==> config.mk <==
export PLATFORM = ihp-sg13g2
export DESIGN_NAME = iter_alu
export DESIGN_NICKNAME = d
export VERILOG_FILES = /design/src/rtl/iter_alu.sv
export SDC_FILE = /design/constraint.sdc
export NUM_CORES = 1
export LEC_CHECK = 0
export BUFFER_PORTS_ARGS = -buffer_cell sg13g2_buf_2
export CAP_MARGIN = 10
export CELL_PAD_IN_SITES_DETAIL_PLACEMENT = 0
export CELL_PAD_IN_SITES_GLOBAL_PLACEMENT = 1
export CORE_ASPECT_RATIO = 0.7
export CORE_MARGIN = 20
export CORE_UTILIZATION = 49
export DETAILED_ROUTE_END_ITERATION = 8
export GPL_TIMING_DRIVEN = 1
export PLACE_DENSITY_LB_ADDON = 0.1
export SYNTH_ARGS = -nofsm -noshare
export SYNTH_HDL_FRONTEND = slang
export SYNTH_SLANG_ARGS = --single-unit
==> constraint.sdc <==
create_clock -name clk -period 5.8 [get_ports clk]
set_clock_uncertainty 0.1 [all_clocks]
set_input_delay 0.58 -clock clk [delete_from_list [all_inputs] [get_ports clk]]
set_output_delay 0.58 -clock clk [all_outputs]
set_load 0.01 [all_outputs]
==> src/rtl/iter_alu.sv <==
// Iterative ALU: single-cycle logic/arith ops, bit-serial shifts, shift-and-add MUL.
// Define ITER_ALU_MUL_EN to build the multiplier; otherwise 1010 is illegal.
module iter_alu #(
  parameter int n = 32
) (
  input  logic         clk,
  input  logic         reset,
  input  logic         in_valid,
  output logic         in_ready,
  input  logic [3:0]   aluctrl,
  input  logic [n-1:0] a,
  input  logic [n-1:0] b,
  output logic         out_valid,
  input  logic         out_ready,
  output logic [n-1:0] result,
  output logic         zero
);

  localparam int lw = $clog2(n);

  localparam logic [3:0] op_and = 4'b0000;
  localparam logic [3:0] op_or  = 4'b0001;
  localparam logic [3:0] op_add = 4'b0010;
  localparam logic [3:0] op_sub = 4'b0110;
  localparam logic [3:0] op_slt = 4'b0111;
  localparam logic [3:0] op_nor = 4'b1100;
  localparam logic [3:0] op_sll = 4'b1000;
  localparam logic [3:0] op_srl = 4'b1001;
  localparam logic [3:0] op_mul = 4'b1010;

  typedef enum logic [1:0] {
    IDLE,
    BUSY,
    DONE
  } state_t;

  state_t       state_q;
  state_t       state_d;
  logic [3:0]   op_q;
  logic [n-1:0] res_q;
  logic [lw:0]  cnt_q;

`ifdef ITER_ALU_MUL_EN
  logic [n-1:0] mcand_q;
  logic [n-1:0] mplier_q;
`endif

  logic          accept;
  logic          is_shift;
  logic          is_mul;
  logic          iter;
  logic          last;
  logic          slt;
  logic [lw-1:0] shamt;
  logic [n-1:0]  quick;

  assign accept   = (state_q == IDLE) && in_valid;
  assign shamt    = b[lw-1:0];
  assign is_shift = (aluctrl == op_sll) || (aluctrl == op_srl);
`ifdef ITER_ALU_MUL_EN
  assign is_mul   = (aluctrl == op_mul);
`else
  assign is_mul   = 1'b0;
`endif
  assign iter     = is_mul || (is_shift && (shamt != '0));
  assign last     = (cnt_q == (lw+1)'(1));
  assign slt      = $signed(a) < $signed(b);

  // Shifts by zero fall through here as a plain copy of a.
  always_comb begin
    quick = '0;
    case (aluctrl)
      op_and:  quick = a & b;
      op_or:   quick = a | b;
      op_add:  quick = a + b;
      op_sub:  quick = a - b;
      op_slt:  quick = {{(n-1){1'b0}}, slt};
      op_nor:  quick = ~(a | b);
      op_sll:  quick = a;
      op_srl:  quick = a;
      default: quick = '0;
    endcase
  end

  always_ff @(posedge clk or posedge reset) begin
    if (reset) begin
      state_q <= IDLE;
    end else begin
      state_q <= state_d;
    end
  end

  always_comb begin
    state_d = state_q;
    case (state_q)
      IDLE: begin
        if (accept) begin
          state_d = iter ? BUSY : DONE;
        end
      end
      BUSY: begin
        if (last) begin
          state_d = DONE;
        end
      end
      DONE: begin
        if (out_ready) begin
          state_d = IDLE;
        end
      end
      default: state_d = IDLE;
    endcase
  end

  always_ff @(posedge clk or posedge reset) begin
    if (reset) begin
      op_q  <= '0;
      res_q <= '0;
      cnt_q <= '0;
`ifdef ITER_ALU_MUL_EN
      mcand_q  <= '0;
      mplier_q <= '0;
`endif
    end else if (accept) begin
      op_q  <= aluctrl;
      res_q <= is_mul ? '0 : quick;
      cnt_q <= is_mul ? (lw+1)'(n) : {1'b0, shamt};
`ifdef ITER_ALU_MUL_EN
      mcand_q  <= a;
      mplier_q <= b;
`endif
    end else if (state_q == BUSY) begin
      cnt_q <= cnt_q - (lw+1)'(1);
      case (op_q)
        op_sll: res_q <= res_q << 1;
        op_srl: res_q <= res_q >> 1;
`ifdef ITER_ALU_MUL_EN
        op_mul: begin
          if (mplier_q[0]) begin
            res_q <= res_q + mcand_q;
          end
          mcand_q  <= mcand_q << 1;
          mplier_q <= mplier_q >> 1;
        end
`endif
        default: res_q <= res_q;
      endcase
    end
  end

  assign in_ready  = (state_q == IDLE);
  assign out_valid = (state_q == DONE);
  assign result    = res_q;
  assign zero      = out_valid && (res_q == '0);

endmodule

==> flow_summary.json, run 1 <==
{
  "status": "finished, final reports clean",
  "ys_ff_latch": 44,
  "cp_top_family": "compound AO/OA/AOI/OAI gates",
  "cts_tree": "done",
  "final_design_area_no_fill_mm2": 0.0135,
  "fmax_mhz": 352,
  "peakVddDrop_mv": 2.30,
  "rsz0062_at_grt": "no",
  "start_util": 0.502,
  "drtAntennaViolNets": 0,
  "finalHoldViolations": 0,
  "h-tree-depth": 3,
  "seq_power_share": 0.443,
  "root_buffer": "buf_8",
  "portBuffers": 106,
  "place_area_mm2": 0.0133,
  "netlist_area_mm2": 0.0128,
  "syn_to_final_growth_pct": 5.52,
  "holdBufCountCts": 0,
  "crit_path_max_fanout": 8,
  "critical_path_class": "input port to register",
  "synth_nets": 1239,
  "cp.required_ns": 5.75,
  "cp-start-kind": "input port",
  "insertedDiodeCount": 0,
  "tightest_slew_ns": 0.485,
  "gp_congestion": 0.501,
  "synth_top_area_cell": "dfrbpq_1",
  "finalWirelength_mm": 35.7,
  "post-cts-setup-buffer-count": 0,
  "nets": 1333,
  "slew_headroom": 0.807,
  "drv_fanout": 0,
  "wl_per_cell_um": 28.2,
  "combPwrFrac": 0.438,
  "synth.area.top_cells": "dfrbpq_1 (17%), o21ai_1 (15%), a21oi_1 (8.4%)",
  "drtIter0Drc": 423,
  "critPathCaptureType": "register",
  "drv_cap": 0,
  "dp_hpwl_mm": 29.1,
  "grt_pass1_vias": 8383,
  "leakage_nw": 785,
  "p_sw_frac": 0.384,
  "path_buf_inv": 2,
  "n_fill_cell": 1638,
  "pwr-share-clk": 0.120,
  "track_usage": 0.113,
  "first_pass_iters": 6,
  "clkTransAtPathRegs_ns": 0.03,
  "rows": 35,
  "clockBufferDepth": 2,
  "power_density_mw_per_mm2": 123,
  "clock_sink_count": 44,
  "cpPeakStageDelay_ns": 0.34,
  "layout-drive-gt1-share": 0.0982,
  "synthCells": 1167,
  "overflow": 0,
  "drc_errors": 0,
  "hp-class": "register to register",
  "path_cells": "buf_2, buf_1, and2_1, a221oi_1, a221oi_1, nor4_1, o21ai_1, a221oi_1, a21oi_1, nor2b_1, xnor2_1, a221oi_1, a21oi_1",
  "grt_max_degree": 9,
  "core_mm2": 0.0255,
  "slowest_stage": "a221oi_1",
  "ios": 107,
  "setup_ws_ns": 2.96,
  "cts_buffers": 9,
  "via_count": 8427,
  "synth_top_cell_area_share": 0.169,
  "die-area_mm2": 0.0408,
  "syn_avg_cell_area_um2": 11.0,
  "fin_crit_sh": 0.489,
  "p_sw_mw": 0.635,
  "die_h_um": 175,
  "antenna_found_initial": 0,
  "p_int_mw": 1.02,
  "cp_common_cell": "a221oi_1",
  "ys_seq_area_frac": 0.169,
  "period_minus_slack_ns": 2.84,
  "arrival_ns": 2.79,
  "vias_per_cell": 6.67,
  "tapCellCount": 0,
  "yosysUniqueCellTypes": 35,
  "preCtsSetupSlack_ns": 2.83,
  "die_w_um": 233,
  "setup_tns_ns": 0,
  "setup_viol": 0,
  "slew_violations": 0,
  "yosys_warnings": 1,
  "clk_latency_ns": 0.17,
  "grt_pass1_wl_mm": 54.8,
  "ctsResizeCount": 0,
  "r2r_slack_ns": 3.89
}
## power groups by stage
stage / registers (mW) / logic, mW / clock network (mW)
after floorplan: 0.702 / 0.474 / 0
after global placement: 0.737 / 0.709 / 0
after detailed placement: 0.735 / 0.712 / 0
after CTS: 0.732 / 0.717 / 0.197
after global routing: 0.748 / 0.797 / 0.209
final: 0.733 / 0.724 / 0.198
## kinds of logic after synthesis
family,count (synthesis),synth area share
and+or+nand+nor,443,0.298
buffers and inverters,187,0.123
DFF,44,0.169
muxes,8,0.0114
AOI/OAI and AO/OA,427,0.333
xor gates and xnor gates,58,0.0658
## sequential cells by signal, indices dropped and copies added, names as in the netlist
| name | flops |
|---|---|
| result | 32 |
| state_q | 2 |
| op_q | 4 |
| cnt_q | 6 |
## metal layers
layer   vias up  track usage  wire (um)  part of all wire
Metal5        -            0         56            0.0016
Metal4        7     0.000215       1160             0.033
Metal3      210        0.202      17700              0.50
Metal2     3930        0.255      16700              0.47
Metal1     4280            -          -                 -
## Yosys cell counts
cell type	instances
xor2_1	21
and4_1	2
a221oi_1	41
buf_2	1
inv_2	1
buf_1	101
inv_1	59
nand4_1	8
nand3_1	35
nor2b_1	38
buf_4	10
nor2_2	2
dfrbpq_1	44
nor2_1	93
mux2_1	8
a21o_1	27
nand2_1	108
nand2b_1	27
or2_1	23
buf_8	12
nand3b_1	7
or4_1	4
nor2b_2	1
a21oi_1	119
nor4_1	20
or3_1	4
xnor2_1	37
or2_2	5
dlygate4sd2_1	2
a22oi_1	35
and3_1	6
nor3_1	38
and2_1	22
buf_16	1
o21ai_1	205
## cell type report
cell class / count / area [um2] / area share
multi-input combinational: 936 / 9060 / 0.671
clock inverter: 4 / 21.8 / 0.00161
timing repair buffer: 210 / 1720 / 0.127
sequential: 44 / 2160 / 0.160
clock buffer: 9 / 212 / 0.0157
inverter: 60 / 328 / 0.0243
## worst paths after layout
check                                             from                endpoint  depth (start not counted)
worst max-delay path                              b[1]  result[30]$_DFFE_PP0P_                         13
worst max register to register  state_q[0]$_DFFE_PP0P_   result[8]$_DFFE_PP0P_                          8
max in group asynchronous                        reset  result[13]$_DFFE_PP0P_                          5
worst min-delay path               op_q[1]$_DFFE_PP0P_     op_q[1]$_DFFE_PP0P_                          2
min in group asynchronous                        reset  state_q[1]$_DFFE_PP0P_                          2
worst min register to register     op_q[1]$_DFFE_PP0P_     op_q[1]$_DFFE_PP0P_                          2
## through the flow
stage | utilization | instances | power, mW | hold slack, ns
after floorplan | - | 1167 | 1.18 | 0.163
after global placement | 0.521 | 1250 | 1.45 | 0.173
after detailed placement | 0.521 | 1250 | 1.45 | 0.178
after CTS | 0.530 | 1263 | 1.65 | 0.186
after global routing | 0.530 | 1263 | 1.75 | 0.204
final | 0.530 | 1263 | 1.65 | 0.198
## worst min-delay path: cells and delay by family (launching register included)
family          cells  cell delay, ns
flops               1            0.18
simple gates        1            0.04
compound gates      1            0.04
## cell usage in the layout (no fill, tap or decap), types with 6 or more instances in the layout
cell type  count
o21ai_1      205
a21oi_1      119
nand2_1      108
buf_2        106
buf_1        104
nor2_1        93
inv_1         63
dfrbpq_1      44
a221oi_1      41
nor2b_1       38
nor3_1        38
xnor2_1       37
nand3_1       35
a22oi_1       35
nand2b_1      27
a21o_1        27
or2_1         23
and2_1        22
xor2_1        21
nor4_1        20
buf_8          9
nand4_1        8
mux2_1         8
nand3b_1       7
and3_1         6
Note: power is estimated with default switching activity, not from simulation.
==> run 2: changes to the inputs <==
--- a/config.mk
+++ b/config.mk
@@ -11,7 +11,7 @@
 export CELL_PAD_IN_SITES_GLOBAL_PLACEMENT = 1
 export CORE_ASPECT_RATIO = 0.7
 export CORE_MARGIN = 20
-export CORE_UTILIZATION = 49
+export CORE_UTILIZATION = 45
 export DETAILED_ROUTE_END_ITERATION = 8
 export GPL_TIMING_DRIVEN = 1
 export PLACE_DENSITY_LB_ADDON = 0.1
==> constraint.sdc (replaced) <==
create_clock -name clk -period 2.65 [get_ports clk]
set_clock_uncertainty 0.1 [all_clocks]
set_input_delay 0.265 -clock clk [delete_from_list [all_inputs] [get_ports clk]]
set_output_delay 0.265 -clock clk [all_outputs]
set_load 0.01 [all_outputs]
==> flow_summary.json, run 2 (same netlist as run 1, synthesis figures left out) <==
{
  "wl_per_cell_um": 29.2,
  "tightest_slew_ns": 0.461,
  "critPathLaunch": "b[2]",
  "n_fill_cell": 1832,
  "cts_tree": "done",
  "drc_errors": 0,
  "root_buffer": "buf_8",
  "p_int_mw": 2.23,
  "cp.required_ns": 2.61,
  "rr_worst_depth": 8,
  "slowest_stage": "a221oi_1",
  "finalWirelength_mm": 37.1,
  "period_minus_slack_ns": 2.38,
  "p_sw_mw": 1.41,
  "layout_common_cells": "o21ai_1 (205), a21oi_1 (119), buf_2 (109)",
  "slew_headroom": 0.816,
  "finalHoldViolations": 0,
  "insertedDiodeCount": 0,
  "largest_reg_flops": 32,
  "rsz0062_at_grt": "no",
  "start_util": 0.467,
  "dp_hpwl_mm": 30.3,
  "status": "finished, final reports clean",
  "setup_tns_ns": 0,
  "reg2reg_from": "state_q[0]$_DFFE_PP0P_",
  "hold_ws_ns": 0.136,
  "critical_path_class": "input port to register",
  "pwr-share-clk": 0.120,
  "drtAntennaViolNets": 0,
  "final_design_area_no_fill_mm2": 0.0135,
  "cpPeakStageDelay_ns": 0.40,
  "syn_to_final_growth_pct": 5.84,
  "die-area_mm2": 0.0437,
  "final_common_cell": "o21ai_1",
  "fmax_mhz": 420,
  "p_sw_frac": 0.388,
  "seq_power_share": 0.441,
  "fin_crit_sh": 0.898,
  "drtIter0Drc": 481,
  "holdBufCountCts": 0,
  "path_cells": "buf_2, or2_1, a221oi_1, a221oi_1, or4_1, a221oi_1, o21ai_1, a221oi_1, o21ai_1, o21ai_1, xnor2_1, o21ai_1",
  "power_mw": 3.65,
  "combPwrFrac": 0.439,
  "crit_end": "result[20]$_DFFE_PP0P_",
  "clkTransAtPathRegs_ns": 0.03,
  "place_area_mm2": 0.0133,
  "nets": 1338,
  "ios": 107,
  "antenna_found_initial": 0,
  "clockBufferDepth": 2,
  "setup_viol": 0,
  "ctsResizeCount": 0,
  "overflow": 0,
  "cp-start-kind": "input port",
  "arrival_ns": 2.34,
  "r2r_slack_ns": 0.85,
  "crit_path_max_fanout": 8,
  "slew_violations": 0,
  "drv_fanout": 0,
  "leakage_nw": 894,
  "clock_sink_count": 44,
  "grt_pass1_vias": 8400,
  "first_pass_iters": 4,
  "peakVddDrop_mv": 6.74,
  "grt_pass1_wl_mm": 56.7,
  "track_usage": 0.110,
  "portBuffers": 106,
  "tapCellCount": 0,
  "die_h_um": 181,
  "via_count": 8382,
  "core_mm2": 0.0274,
  "post-cts-setup-buffer-count": 0,
  "h-tree-depth": 3,
  "drv_cap": 0,
  "power_density_mw_per_mm2": 269,
  "hp-class": "input port to register",
  "layout-drive-gt1-share": 0.100,
  "critPathCaptureType": "register",
  "die_w_um": 242,
  "cts_buffers": 9,
  "worst_r2r_endpoint": "result[19]$_DFFE_PP0P_",
  "rows": 36,
  "gp_congestion": 0.493,
  "grt_max_degree": 9,
  "vias_per_cell": 6.61,
  "clk_latency_ns": 0.17
}
==> run 2: changes by cell type in the layout (fill, tap and decap cells not counted) <==
cell	before	now
buf_2	106	109
buf_1	104	106
==> run 2: layout make-up <==
class                      instances  area [um2]  area share
sequential                        44        2160       0.159
clock buffer                       9         212      0.0157
multi-input combinational        936        9060       0.669
timing repair buffer             215        1760       0.130
clock inverter                     4        21.8     0.00161
inverter                          60         328      0.0243
==> run 2: worst min path at each step <==
stage	start	end	slack, ns	cells after the start
global route	out_ready	state_q[1]$_DFFE_PP0P_	0.12	2
floorplan	op_q[2]$_DFFE_PP0P_	op_q[2]$_DFFE_PP0P_	0.16	2
CTS	out_ready	state_q[1]$_DFFE_PP0P_	0.13	2
finish	out_ready	state_q[1]$_DFFE_PP0P_	0.14	2
detailed placement	op_q[1]$_DFFE_PP0P_	op_q[1]$_DFFE_PP0P_	0.18	2
global placement	op_q[1]$_DFFE_PP0P_	op_q[1]$_DFFE_PP0P_	0.17	2
==> run 2: routing by layer <==
metal,global-route usage,routed length (um)
Metal3,0.193,18200
Metal2,0.250,17700
Metal4,0.000397,1070
Metal5,0.000948,109
==> run 2: through the flow <==
stage / utilization / instances / worst slack (ns)
after floorplan: - / 1167 / 0.505
after global placement: 0.486 / 1255 / 0.178
after detailed placement: 0.486 / 1255 / 0.167
after CTS: 0.495 / 1268 / 0.346
after global routing: 0.495 / 1268 / 0.183
final: 0.495 / 1268 / 0.270
==> run 2: critical path, delay by kind of cell <==
family / cells / cell delay, ns
and+or+nand+nor: 2 / 0.43
buffers and inverters: 1 / 0.09
xor gates and xnor gates: 1 / 0.12
AOI/OAI and AO/OA: 8 / 1.43
==> run 2: power groups by stage <==
stage,clock [mW],combinational [mW],sequential [mW]
final,0.438,1.60,1.61
after floorplan,0,1.04,1.54
after detailed placement,0,1.58,1.61
after global placement,0,1.57,1.61
after CTS,0.436,1.59,1.61
after global routing,0.459,1.78,1.64
==> run 3: changes to the inputs <==
--- a/config.mk
+++ b/config.mk
@@ -11,7 +11,7 @@
 export CELL_PAD_IN_SITES_GLOBAL_PLACEMENT = 1
 export CORE_ASPECT_RATIO = 0.7
 export CORE_MARGIN = 20
-export CORE_UTILIZATION = 45
+export CORE_UTILIZATION = 49
 export DETAILED_ROUTE_END_ITERATION = 8
 export GPL_TIMING_DRIVEN = 1
 export PLACE_DENSITY_LB_ADDON = 0.1
==> constraint.sdc (replaced) <==
create_clock -name clk -period 3 [get_ports clk]
set_clock_uncertainty 0.1 [all_clocks]
set_input_delay 0.3 -clock clk [delete_from_list [all_inputs] [get_ports clk]]
set_output_delay 0.3 -clock clk [all_outputs]
set_load 0.01 [all_outputs]
==> flow_summary.json, run 3 (same netlist as run 1, synthesis figures left out) <==
{
  "whs_endpoint": "state_q[1]$_DFFE_PP0P_",
  "syn_to_final_growth_pct": 5.59,
  "tightest_slew_ns": 0.454,
  "largest_reg_flops": 32,
  "drv_fanout": 0,
  "cts_buffers": 9,
  "power_density_mw_per_mm2": 237,
  "setup_viol": 0,
  "status": "finished, final reports clean",
  "clk_latency_ns": 0.17,
  "track_usage": 0.114,
  "critPathCaptureType": "register",
  "clock_sink_count": 44,
  "n_fill_cell": 1673,
  "gp_congestion": 0.521,
  "die_w_um": 233,
  "rr_worst_depth": 7,
  "arrival_ns": 2.42,
  "grt.metal4_usage": 0.00280,
  "reg2reg_from": "state_q[0]$_DFFE_PP0P_",
  "overflow": 0,
  "slew_violations": 0,
  "layout_common_cells": "o21ai_1 (205), a21oi_1 (119), nand2_1 (108)",
  "post-cts-setup-buffer-count": 0,
  "portBuffers": 106,
  "cp-start-kind": "input port",
  "hold_path_depth": 2,
  "wl_per_cell_um": 28.4,
  "grt_pass1_vias": 8427,
  "fin_crit_sh": 0.824,
  "r2r_slack_ns": 0.99,
  "finalHoldViolations": 0,
  "drtAntennaViolNets": 0,
  "period_minus_slack_ns": 2.47,
  "crit_path_max_fanout": 8,
  "cts_tree": "done",
  "setup_tns_ns": 0,
  "die-area_mm2": 0.0408,
  "cpPeakStageDelay_ns": 0.33,
  "finalWirelength_mm": 35.9,
  "dp_hpwl_mm": 29.4,
  "layout-drive-gt1-share": 0.0989,
  "clockBufferDepth": 2,
  "wl_metal2_mm": 16.3,
  "h-tree-depth": 3,
  "slew_headroom": 0.819,
  "grt_pass1_wl_mm": 55.3,
  "leakage_nw": 778,
  "grt_max_degree": 9,
  "tapCellCount": 0,
  "grt.metal3_usage": 0.203,
  "die_h_um": 175,
  "vias_per_cell": 6.76,
  "drv_cap": 0,
  "root_buffer": "buf_8",
  "holdBufCountCts": 0,
  "power_mw": 3.20,
  "rows": 35,
  "metal4_length_mm": 1.69,
  "cp.required_ns": 2.95,
  "wl_metal3_mm": 17.9,
  "nets": 1334,
  "drc_errors": 0,
  "worst_r2r_endpoint": "result[16]$_DFFE_PP0P_",
  "clkTransAtPathRegs_ns": 0.03,
  "hp-start": "out_ready",
  "cp_common_cell": "a221oi_1",
  "start_util": 0.502,
  "final_common_cell": "o21ai_1",
  "insertedDiodeCount": 0,
  "drtIter0Drc": 552,
  "hp-class": "input port to register",
  "path_cells": "buf_2, or2_1, a221oi_1, a221oi_1, nor4_1, o21ai_1, a221oi_1, a21oi_1, nor2b_1, xnor2_1, a221oi_1, a21oi_1",
  "busiest_layer": "Metal2",
  "first_pass_iters": 5,
  "ios": 107,
  "antenna_found_initial": 0,
  "slowest_stage": "a221oi_1",
  "ctsResizeCount": 0,
  "critical_path_class": "input port to register",
  "use_metal2": 0.257,
  "fmax_mhz": 404,
  "peakVddDrop_mv": 5.35,
  "core_mm2": 0.0255,
  "via_count": 8550,
  "rsz0062_at_grt": "no"
}
[run 3: report_power, final]
part / internal (mW) / switching [mW]
combinational: 0.568 / 0.828
sequential: 1.18 / 0.245
clock: 0.224 / 0.158
[run 3: routing by layer]
metal	up-vias	share of wire
Metal2	3961	0.45
Metal3	296	0.50
Metal5	-	0.0013
Metal4	4	0.047
Metal1	4289	-
[run 3: worst max-delay path: cells and delay by family]
family                 cells  cell delay, ns
XOR/XNOR                   1            0.10
AO/OA/AOI/OAI              7            1.33
buffers and inverters      1            0.09
AND/OR/NAND/NOR            3            0.61
[run 3: final cells by class]
cell class                 instances  area (um2)  share of cell area
multi-input combinational        936        9060               0.671
clock inverter                     4        21.8             0.00161
timing repair buffer             211        1730               0.128
clock buffer                       9         212              0.0157
inverter                          60         328              0.0243
sequential                        44        2160               0.160
[run 3: how the worst max path moves through the flow]
stage | startpoint | end | slack, ns | cells after the start
2_1_floorplan | b[2] | result[20]$_DFFE_PP0P_ | 0.82 | 14
3_3_place_gp | b[2] | result[31]$_DFFE_PP0P_ | 0.49 | 12
3_5_place_dp | b[2] | result[30]$_DFFE_PP0P_ | 0.42 | 12
4_1_cts | b[2] | result[30]$_DFFE_PP0P_ | 0.59 | 12
5_1_grt | b[2] | result[30]$_DFFE_PP0P_ | 0.38 | 12
6_report | b[2] | result[30]$_DFFE_PP0P_ | 0.53 | 12
[run 3: per-stage QoR]
stage | instance area (um2) | instances | hold slack [ns] | setup slack, ns | utilization
final | 13500 | 1264 | 0.179 | 0.527 | 0.530
after global routing | 13500 | 1264 | 0.171 | 0.376 | 0.530
after CTS | 13500 | 1264 | 0.172 | 0.588 | 0.530
after detailed placement | 13300 | 1251 | 0.181 | 0.415 | 0.521
after global placement | 13300 | 1251 | 0.175 | 0.489 | 0.521
after floorplan | 12800 | 1167 | 0.163 | 0.820 | -
